[src/rtl/mem_arbiter.sv]
// mem_arbiter: shares one memory-controller request interface between an instruction-fetch
// port (i_*) and a load/store port (d_*).
//
// Requests are granted round-robin. Every request field is registered and held stable for
// the whole transaction. The controller is driven through the active-low mem_ce handshake.
// Read data, a one-cycle done pulse and a fault flag go back to the granted port. A watchdog
// aborts a transaction that stays busy for too long.
//
// Ports:
//   clk, reset        system clock; asynchronous active-high reset
//   i_req/i_addr      fetch request (held until i_done) and fetch address
//   i_rdata/i_done/i_fault   registered fetch data, completion pulse, fault qualifier
//   d_req/d_addr/d_funct3/d_wdata/d_we   load/store request fields
//   d_rdata/d_done/d_fault   registered load data, completion pulse, fault qualifier
//   mem_ce            active-low transaction enable to the controller
//   mem_addr/mem_funct3/mem_datain/mem_memwrite   registered request fields to the controller
//   mem_dataout/mem_busy/mem_valid/mem_fault      controller responses
module mem_arbiter #(
    parameter int unsigned TIMEOUT_CYCLES = 65535
) (
    input  logic        clk,
    input  logic        reset,
    input  logic        i_req,
    input  logic [31:0] i_addr,
    output logic [31:0] i_rdata,
    output logic        i_done,
    output logic        i_fault,
    input  logic        d_req,
    input  logic [31:0] d_addr,
    input  logic [2:0]  d_funct3,
    input  logic [31:0] d_wdata,
    input  logic        d_we,
    output logic [31:0] d_rdata,
    output logic        d_done,
    output logic        d_fault,
    output logic        mem_ce,
    output logic [31:0] mem_addr,
    output logic [2:0]  mem_funct3,
    output logic [31:0] mem_datain,
    output logic        mem_memwrite,
    input  logic [31:0] mem_dataout,
    input  logic        mem_busy,
    input  logic        mem_valid,
    input  logic        mem_fault
);

    localparam int unsigned TimerW = (TIMEOUT_CYCLES > 0) ? $clog2(TIMEOUT_CYCLES + 1) : 1;
    localparam logic [TimerW-1:0] TimerLast =
        (TIMEOUT_CYCLES > 0) ? TimerW'(TIMEOUT_CYCLES - 1) : '0;

    typedef enum logic [1:0] {StIdle, StIssue, StWait, StRelease} state_e;

    state_e state_q, state_d;

    // 1 = load/store port, 0 = fetch port
    logic last_grant_q, last_grant_d;
    logic owner_q, owner_d;
    logic [TimerW-1:0] timer_q, timer_d;

    logic        mem_ce_d, mem_memwrite_d;
    logic [31:0] mem_addr_d, mem_datain_d, i_rdata_d, d_rdata_d;
    logic [2:0]  mem_funct3_d;
    logic        i_done_d, i_fault_d, d_done_d, d_fault_d;

    // Completion is signalled by busy dropping; read-valid carries no extra information.
    logic unused_valid;
    assign unused_valid = mem_valid;

    // Round-robin: on contention the port that was not served last wins.
    logic grant_i, grant_d;
    assign grant_i = i_req & (~d_req | last_grant_q);
    assign grant_d = d_req & (~i_req | ~last_grant_q);

    logic wait_done, wait_timeout;
    assign wait_done    = (state_q == StWait) & ~mem_busy;
    assign wait_timeout = (TIMEOUT_CYCLES != 0) && (state_q == StWait) && mem_busy &&
                          (timer_q == TimerLast);

    // State register
    always_ff @(posedge clk or posedge reset) begin
        if (reset) begin
            state_q <= StIdle;
        end else begin
            state_q <= state_d;
        end
    end

    // Next-state logic
    always_comb begin
        state_d = state_q;
        unique case (state_q)
            StIdle:    if (grant_i | grant_d) state_d = StIssue;
            StIssue:   state_d = StWait;
            StWait:    if (wait_done | wait_timeout) state_d = StRelease;
            StRelease: state_d = StIdle;
            default:   state_d = StIdle;
        endcase
    end

    // Next values of the registered outputs and bookkeeping
    always_comb begin
        mem_ce_d       = mem_ce;
        mem_addr_d     = mem_addr;
        mem_funct3_d   = mem_funct3;
        mem_datain_d   = mem_datain;
        mem_memwrite_d = mem_memwrite;
        i_rdata_d      = i_rdata;
        d_rdata_d      = d_rdata;
        // done/fault default low so they pulse for exactly the RELEASE cycle
        i_done_d       = 1'b0;
        i_fault_d      = 1'b0;
        d_done_d       = 1'b0;
        d_fault_d      = 1'b0;
        last_grant_d   = last_grant_q;
        owner_d        = owner_q;
        timer_d        = timer_q;

        unique case (state_q)
            StIdle: begin
                if (grant_i) begin
                    mem_ce_d       = 1'b0;
                    mem_addr_d     = i_addr;
                    mem_funct3_d   = 3'b010;
                    mem_datain_d   = '0;
                    mem_memwrite_d = 1'b0;
                    owner_d        = 1'b0;
                    last_grant_d   = 1'b0;
                end else if (grant_d) begin
                    mem_ce_d       = 1'b0;
                    mem_addr_d     = d_addr;
                    mem_funct3_d   = d_funct3;
                    mem_datain_d   = d_wdata;
                    mem_memwrite_d = d_we;
                    owner_d        = 1'b1;
                    last_grant_d   = 1'b1;
                end
            end
            StIssue: begin
                timer_d = '0;
            end
            StWait: begin
                if (wait_done) begin
                    mem_ce_d = 1'b1;
                    if (owner_q) begin
                        d_done_d  = 1'b1;
                        d_fault_d = mem_fault;
                        if (!mem_memwrite) d_rdata_d = mem_dataout;
                    end else begin
                        i_done_d  = 1'b1;
                        i_fault_d = mem_fault;
                        if (!mem_memwrite) i_rdata_d = mem_dataout;
                    end
                end else if (wait_timeout) begin
                    mem_ce_d = 1'b1;
                    if (owner_q) begin
                        d_done_d  = 1'b1;
                        d_fault_d = 1'b1;
                    end else begin
                        i_done_d  = 1'b1;
                        i_fault_d = 1'b1;
                    end
                end else begin
                    timer_d = timer_q + 1'b1;
                end
            end
            StRelease: begin
                mem_ce_d = 1'b1;
            end
            default: begin
                mem_ce_d = 1'b1;
            end
        endcase
    end

    // Output and bookkeeping registers; reset drops mem_ce immediately to abandon any access
    always_ff @(posedge clk or posedge reset) begin
        if (reset) begin
            mem_ce       <= 1'b1;
            mem_addr     <= '0;
            mem_funct3   <= '0;
            mem_datain   <= '0;
            mem_memwrite <= 1'b0;
            i_rdata      <= '0;
            d_rdata      <= '0;
            i_done       <= 1'b0;
            i_fault      <= 1'b0;
            d_done       <= 1'b0;
            d_fault      <= 1'b0;
            last_grant_q <= 1'b1;
            owner_q      <= 1'b0;
            timer_q      <= '0;
        end else begin
            mem_ce       <= mem_ce_d;
            mem_addr     <= mem_addr_d;
            mem_funct3   <= mem_funct3_d;
            mem_datain   <= mem_datain_d;
            mem_memwrite <= mem_memwrite_d;
            i_rdata      <= i_rdata_d;
            d_rdata      <= d_rdata_d;
            i_done       <= i_done_d;
            i_fault      <= i_fault_d;
            d_done       <= d_done_d;
            d_fault      <= d_fault_d;
            last_grant_q <= last_grant_d;
            owner_q      <= owner_d;
            timer_q      <= timer_d;
        end
    end

endmodule
[config.mk]
export PLATFORM = ihp-sg13g2
export DESIGN_NAME = mem_arbiter
export DESIGN_NICKNAME = d
export VERILOG_FILES = /design/src/rtl/mem_arbiter.sv
export SDC_FILE = /design/constraint.sdc
export NUM_CORES = 1
export LEC_CHECK = 0
export BUFFER_PORTS_ARGS = -buffer_cell sg13g2_buf_2
export CAP_MARGIN = 25
export CORE_UTILIZATION = 41
export DETAILED_ROUTE_END_ITERATION = 7
export PLACE_DENSITY = 0.7
export SLEW_MARGIN = 10
export SYNTH_ARGS = -nofsm -noshare
export SYNTH_HDL_FRONTEND = slang
export SYNTH_SLANG_ARGS = --single-unit
[constraint.sdc]
create_clock -name clk -period 4 [get_ports clk]
set_input_delay 0.2 -clock clk [delete_from_list [all_inputs] [get_ports clk]]
set_output_delay 0.2 -clock clk [all_outputs]
set_load 0.03 [all_outputs]
# Yosys cells after proc, flatten, opt, wreduce, memory -nomap -nowiden
# Index checks and enable logic that the tools add are counted.
[word_totals] regBits=157 output_inout_bits=137
[classes] add_sub_neg=1 eq_ne=10 muxes=35 bitwise_logic=13 reduce_logical=12
[op_table] op="$mux W32" n=4
[op_table] op="$mux W16" n=2
[op_table] op="$pmux W16 S2" n=1
[op_table] op="$mux W1" n=22
[op_table] op="$add A16 B1 Y16 const B" n=1
[op_table] op="$eq A16 B16 Y1 const B" n=1
[op_table] op="$pmux W2 S4" n=1
[op_table] op="$reduce_and A4 Y1" n=2
[op_table] op="$mux W3" n=2
[op_table] op="$ne A2 B2 Y1 const B" n=3
[op_table] op="$ne A3 B3 Y1 const B" n=2
[op_table] op="$not A1 Y1" n=6
[op_table] op="$reduce_and A3 Y1" n=2
[op_table] op="$eq A2 B2 Y1 const B" n=2
[op_table] op="$mux W2" n=2
[op_table] op="$or A1 B1 Y1" n=4
[op_table] op="$reduce_and A2 Y1" n=2
[op_table] op="$reduce_bool A2 Y1" n=2
[op_table] op="$and A1 B1 Y1" n=3
[op_table] op="$pmux W1 S3" n=1
[op_table] op="$reduce_bool A3 Y1" n=1
[op_table] op="$eq A2 B1 Y1 const B" n=1
[op_table] op="$logic_and A1 B1 Y1" n=2
[op_table] op="$logic_not A2 Y1" n=1
[op_table] op="$ne A2 B1 Y1 const B" n=1

# Depth between registers and ports, before layout
# Gate-level depths: netlist of run 1.
[logic_depth] ltp_word=6 ltp_mapped=8 mapped_depth_nobuf=4

# Worst setup path after synthesis of run 1
# OpenSTA, ideal clock, no wires.
[synth_path] path_type="register to register" from="register state_q[1]" to="register d_rdata[0]" setup_time_ps=122 arrival_ps=1028 required_time_ps=3878 setup_slack_ps=2850 path_stages_with_launch=8 path_buffers=3 path_cell_list="dfrbpq_1 buf_8 nor2b_2 buf_8 nand2_2 nor3_2 buf_8 mux2_1"
[synth_via] elab_chain_len=3
[synth_rtl] element="start: declaration" line_no="53" text="state_e state_q, state_d;"
[synth_rtl] element="start signal: assignment" line_no="82" text="state_q <= StIdle;"
[synth_rtl] element="start signal: assignment" line_no="84" text="state_q <= state_d;"
[synth_rtl] element="$eq A2 B2 Y1 *" line_no="75, 118"
[synth_rtl] element="$and A1 B1 Y1" line_no="75" text="assign wait_done = (state_q == StWait) & ~mem_busy;"
[synth_rtl] element="$reduce_and A4 Y1 (no line) *"
[synth_rtl] element="end signal: assignment" line_no="199" text="d_rdata <= d_rdata_d;"
[synth_rtl] element="end: declaration" line_no="33" text="output logic [31:0] d_rdata,"
# Every way passes the cells marked *; elsewhere a longest branch is shown, timed or not.
# A chain may end at the register's enable or synchronous reset.

# Final worst setup path of run 1
[layout_path] from="register state_q[1]" to="register d_rdata[6]"
# Same word-level chain as after synthesis.

==> metrics.yaml, run 1 <==
root_buffer: "buf_8"
viasPerCell: 5.69
htreeDepth: 5
max_freq_ghz: 0.559
stdcell_area_um2: 16600
yosysTopAreaCell: "dfrbpq_1"
r2r-start: "state_q[1]"
maxSlewViolCount: 0
dpl.hpwl_um: 21100
drv_fanout: 1
cts_tree: "built"
cp_data_arrival_time_ns: 2.05
grt_max_degree: 17
cts_setup_buffers: 0
placed_area_um2: 14300
io_buffers: 274
rsz0062_at_grt: "no"
drcViolationCount: 0
num_antenna_cells: 0
synthCells: 531
antenna_found_initial: 0
crit_buf_inv: 3
routed_wl_um: 28200
peakVddDrop_uv: 14900
ys_top_cells_by_count: "157 x dfrbpq_1, 70 x nand2_1, 68 x a22oi_1"
path_class: "reg -> reg"
yosysMostFrequentCell: "dfrbpq_1"
slew_headroom_pct: 88.4
yosysTopAreaCellShare_pct: 65.3
clk_latency_ns: 0.38
die_area_um2: 41800
fin_skew_ns: 0.0131
clock_sinks: 157
p_leak_nw: 862
pre_cts_ws_ns: 2.17
wire_per_inst_um: 30.3
syn_area_um2: 11800
powerDensity_nw_per_um2: 423
run_status: "finished, violations left"
synth_ff_type: "dfrbpq_1"
grt_overflow: 0
clkTransAtPathRegs_ns: 0.03
synth_seq_cells: 157
core_area_um2: 28100
num_rows: 44
setup_tns_ns: 0
yosysWarnings: 1
synth_area_leaders: "dfrbpq_1 65%, mux2_1 10%, a22oi_1 6.3%"
rr_worst_depth: 7
netlist-cell-type-count: 32
finalCritPeriodShare_pct: 44.8
grtUsageTotal_pct: 8.42
fp.dieH_um: 205
fin_ws_ns: 2.21
hold_path.class: "in -> reg"
cts_buffers: 49
maxCapViolCount: 0
worst-slew-pin-transition_ns: 0.290
syn2layout_area_growth_pct: 40.8
finalHoldViolCount: 0
end_kind: "flop"
startpoint_type: "flop"
antenna_left: 0
min_period_ns: 1.79
dieWidth_um: 205
synth_area_per_cell_um2: 22.2
crit_family: "buffers and inverters"
required_ns: 4.26
clk_path_buf_depth: 3
critPathMaxFanout: 8
r2r_setup_slack_ns: 2.21
hold_end: "mem_memwrite"
cp_cell_sequence: "nor2b_2 > nand2_2 > nor3_2 > buf_1 > buf_1 > buf_1 > mux2_1"
detailroute.via_count: 5310
syn_nets: 670
drive_gt1_share_pct: 35.5
start_util_pct: 41.9
boundaryPins: 276
hold_path_depth: 3
taps: 0
drt_iter0_drc: 275
grt_pass1_vias: 5538
reg2reg_to: "d_rdata[6]"
layout.nets: 1071
slowest_delay_ns: 0.27
min_from: "d_we"
setup-violations-final: 0
ys_seq_area_share_pct: 65.3
crit_path_frequent_cell: "buf_1"
place.gp.congestion: 0.593
grt_pass1_wl_um: 39900
first_pass_iters: 4
violations: "max-fanout violations"
slowest_stage: "buf_1"
==> worst reg2reg max path, delay by kind of cell (launching register included) <==
kind | cells | stage delay, ns
simple gates | 3 | 0.46
mux | 1 | 0.22
flops | 1 | 0.24
buf+inv | 3 | 0.77
==> how the worst max path moves through the flow <==
stage                 endpoint       start  depth (start not counted)
CTS                 d_rdata[8]  state_q[1]                          7
detailed placement  d_rdata[3]  state_q[1]                          7
global placement    d_rdata[4]  state_q[1]                          7
floorplan               d_done       reset                          1
finish              d_rdata[6]  state_q[1]                          7
global route        d_rdata[6]  state_q[1]                          7
==> area by class of cell <==
type | count | area (µm²)
clock buffers | 49 | 1500
clock inverters | 3 | 16.3
fillers | 1405 | 11500
inverters | 47 | 256
multi-input cells | 290 | 3370
flip-flops and latches | 157 | 7690
repair buffers | 387 | 3760
==> per-layer routing <==
metal	GRT usage, %	vias up	routed length [µm]
Metal1	-	2765	-
Metal2	19.8	2446	14500
Metal3	14.3	99	13000
Metal4	0.0426	0	685
Metal5	0	-	0
==> sequential cells by signal, summed over array words and instances (netlist names) <==
signal        count
timer_q          16
d_fault           1
mem_ce            1
mem_addr         32
mem_funct3        3
i_fault           1
mem_memwrite      1
i_rdata          32
d_done            1
state_q           2
last_grant_q      1
owner_q           1
mem_datain       32
i_done            1
d_rdata          32
==> cells by family (layout without fill, tap and decap cells) <==
family,Yosys count,count (layout),share of synthesized area (%)
DFF,157,157,65.3
xor gates and xnor gates,7,7,0.862
muxes,69,69,10.7
buffers and inverters,84,486,6.13
and+or+nand+nor,130,130,9.46
AOI/OAI and AO/OA,84,84,7.62
==> power by group <==
| group | internal [mW] | switching, mW |
|---|---|---|
| Clock | 1.19 | 0.521 |
| Combinational | 0.770 | 1.22 |
| Sequential | 3.08 | 0.239 |
==> layout by cell type (no fill, tap or decap), drive strengths merged, types with 4 or more instances in the layout <==
cell type / Yosys / layout
buf: 37 / 386
dfrbpq: 157 / 157
nand2: 71 / 71
mux2: 69 / 69
a22oi: 68 / 68
inv: 47 / 50
dlygate4sd3: 0 / 50
nor2: 13 / 13
nand3: 10 / 10
a21oi: 8 / 8
nand4: 7 / 7
and3: 6 / 6
nor3: 6 / 6
xor2: 5 / 5
o21ai: 4 / 4
and2: 4 / 4
a21o: 4 / 4
nor2b: 4 / 4
==> stage by stage <==
| stage | std cells | utilization, % | power, mW | hold slack [ns] |
|---|---|---|---|---|
| 5_1_grt | 933 | 59.1 | 7.29 | -0.000203 |
| 6_report | 933 | 59.1 | 7.01 | 0.0196 |
| 4_1_cts | 908 | 57.6 | 7.02 | 0.000897 |
| 3_5_place_dp | 831 | 50.7 | 5.28 | 0.272 |
| 2_1_floorplan | 531 | - | 4.56 | 0.277 |
| 3_3_place_gp | 831 | 50.7 | 5.26 | 0.270 |
==> repair_timing <==
item,in CTS,in global routing
gates resized for setup,0,0
hold buffers,25,25
endpoints found under the hold margin,25,41
setup endpoints to repair,0,0
No activity file was read; power rests on OpenSTA's default activity.
==> run 2: changes to the inputs <==
Clock period 4 ns to 1.8 ns, I/O delays scaled along.
==> metrics.yaml, run 2 (synthesized netlist as in run 1, its figures left out) <==
critPathMaxFanout: 8
antenna_left: 0
clock_sinks: 157
routed-wl-metal3_um: 14200
core_area_um2: 28100
routed_wl_um: 32500
first_pass_iters: 4
detailroute.via_count: 5908
setup-violations-final: 0
grt_max_degree: 17
maxCapViolCount: 0
power_frac_clock_pct: 23.6
hold_path.class: "in -> async"
final_common_cell: "buf_2"
finalHoldViolCount: 0
critPathCapture: "mem_addr[8]"
htreeDepth: 5
violations: "max-fanout violations"
grt_overflow: 0
top_layer: "Metal4"
start_util_pct: 41.9
pwr-share-comb_pct: 30.2
cts_setup_buffers: 0
power.total_mw: 16.0
num_rows: 44
startpoint_type: "flop"
fin_skew_ns: 0.0121
taps: 0
clk_path_buf_depth: 3
p_seq_share_pct: 46.2
max_freq_ghz: 0.590
slowest_stage: "dlygate4sd3_1"
clk_latency_ns: 0.37
syn2layout_area_growth_pct: 53.5
p_leak_nw: 814
path_class: "reg -> reg"
drv_fanout: 1
r2r-start: "state_q[0]"
dieWidth_um: 205
drt_iter0_drc: 290
multi_input_area_um2: 3370
fillers: 1248
metal2_length_um: 16300
layout.nets: 1166
placedCellCount: 840
cts_tree: "built"
cp_cell_sequence: "nor2_1 > and3_1 > buf_1 > a22oi_1 > dlygate4sd3_1 > nand2_1"
peakVddDrop_uv: 7290
final-seq-area_um2: 7690
io_buffers: 274
p_switching_mw: 4.54
crit_buf_inv: 2
p_sw_share_pct: 28.4
slowest_delay_ns: 0.42
boundaryPins: 276
root_buffer: "buf_8"
grt_pass1_vias: 6265
rsz0062_at_grt: "no"
layout_common_cells: "281 x buf_2, 157 x dfrbpq_1, 136 x dlygate4sd3_1, 70 x nand2_1, 68 x a22oi_1"
grtUsageTotal_pct: 10.4
r2r_setup_slack_ns: 0.11
grt_pass1_wl_um: 48100
end_kind: "flop"
required_ns: 2.04
dpl.hpwl_um: 21300
clkTransAtPathRegs_ns: 0.03
setup_tns_ns: 0
min_period_ns: 1.69
internal_power_mw: 11.5
die_area_um2: 41800
crit_family: "buffers and inverters"
worst-slew-pin-transition_ns: 0.515
slew_headroom_pct: 79.5
wire_per_inst_um: 31.7
cts_buffers: 49
num_antenna_cells: 0
finalCritPeriodShare_pct: 94.1
viasPerCell: 5.75
antenna_found_initial: 0
dr_wl_metal4_um: 2040
run_status: "finished, violations left"
drive_gt1_share_pct: 33.2
fp.dieH_um: 205
powerDensity_nw_per_um2: 886
cp_data_arrival_time_ns: 1.93
finalNonFillerCells: 1028
reg2reg_to: "mem_addr[8]"
maxSlewViolCount: 0
place.gp.congestion: 0.596
cp_num_cells: 6
rr_worst_depth: 6
startpoint: "state_q[0]"
drcViolationCount: 0
[run 2: changes by cell type in the layout (fill, tap and decap cells not counted), sizes merged]
cell,delta
buf,+9
dlygate4sd3,+86
[run 2: worst reg2reg max path: stages, from the launching register on]
cell	delay [ns]
dfrbpq_1	0.24
nor2_1	0.13
and3_1	0.32
buf_1	0.24
a22oi_1	0.15
dlygate4sd3_1	0.42
nand2_1	0.06
[run 2: worst min-delay path by stage]
stage                            from  cells past startpoint       endpoint
final                           reset                      3     d_rdata[2]
after global routing            reset                      3     d_rdata[2]
after CTS                       reset                      3     d_rdata[2]
after detailed placement  d_funct3[1]                      3  mem_funct3[1]
after global placement    d_funct3[1]                      3  mem_funct3[1]
after floorplan           d_funct3[1]                      2  mem_funct3[1]
[run 2: metal layers]
| metal | vias up | track usage [%] |
|---|---|---|
| Metal2 | 2745 | 25.6 |
| Metal5 | - | 0 |
| Metal4 | 0 | 1.17 |
| Metal3 | 213 | 15.9 |
| Metal1 | 2950 | - |
[run 2: area by class of cell]
type                       count  share of cell area [%]
clock buffer                  49                    8.31
sequential                   157                    42.5
inverter                      47                    1.42
clock inverter                 3                  0.0903
multi-input combinational    290                    18.6
timing repair buffer         482                    29.0
[run 2: timing repair]
item	4_1_cts	5_1_grt
gates resized for setup	0	1
hold endpoints to repair	137	0
setup endpoints to repair	0	2
hold buffers	136	0
[run 2: power by group through the flow]
stage / combinational [mW] / clock (mW) / sequential [mW]
after global placement: 4.35 / 0 / 7.36
after global routing: 5.15 / 3.98 / 7.52
after floorplan: 1.48 / 0 / 8.62
after detailed placement: 4.39 / 0 / 7.39
after CTS: 4.74 / 3.80 / 7.38
final: 4.83 / 3.78 / 7.41
[run 2: stage by stage]
step,setup slack [ns],cell area [µm²],hold WS [ns],util (%)
floorplan,0.139,11800,0.187,-
global placement,0.475,14300,0.255,51.1
detailed placement,0.433,14300,0.266,51.1
CTS,0.173,18100,0.127,64.4
global route,0.00689,18100,0.120,64.4
finish,0.106,18100,0.142,64.4
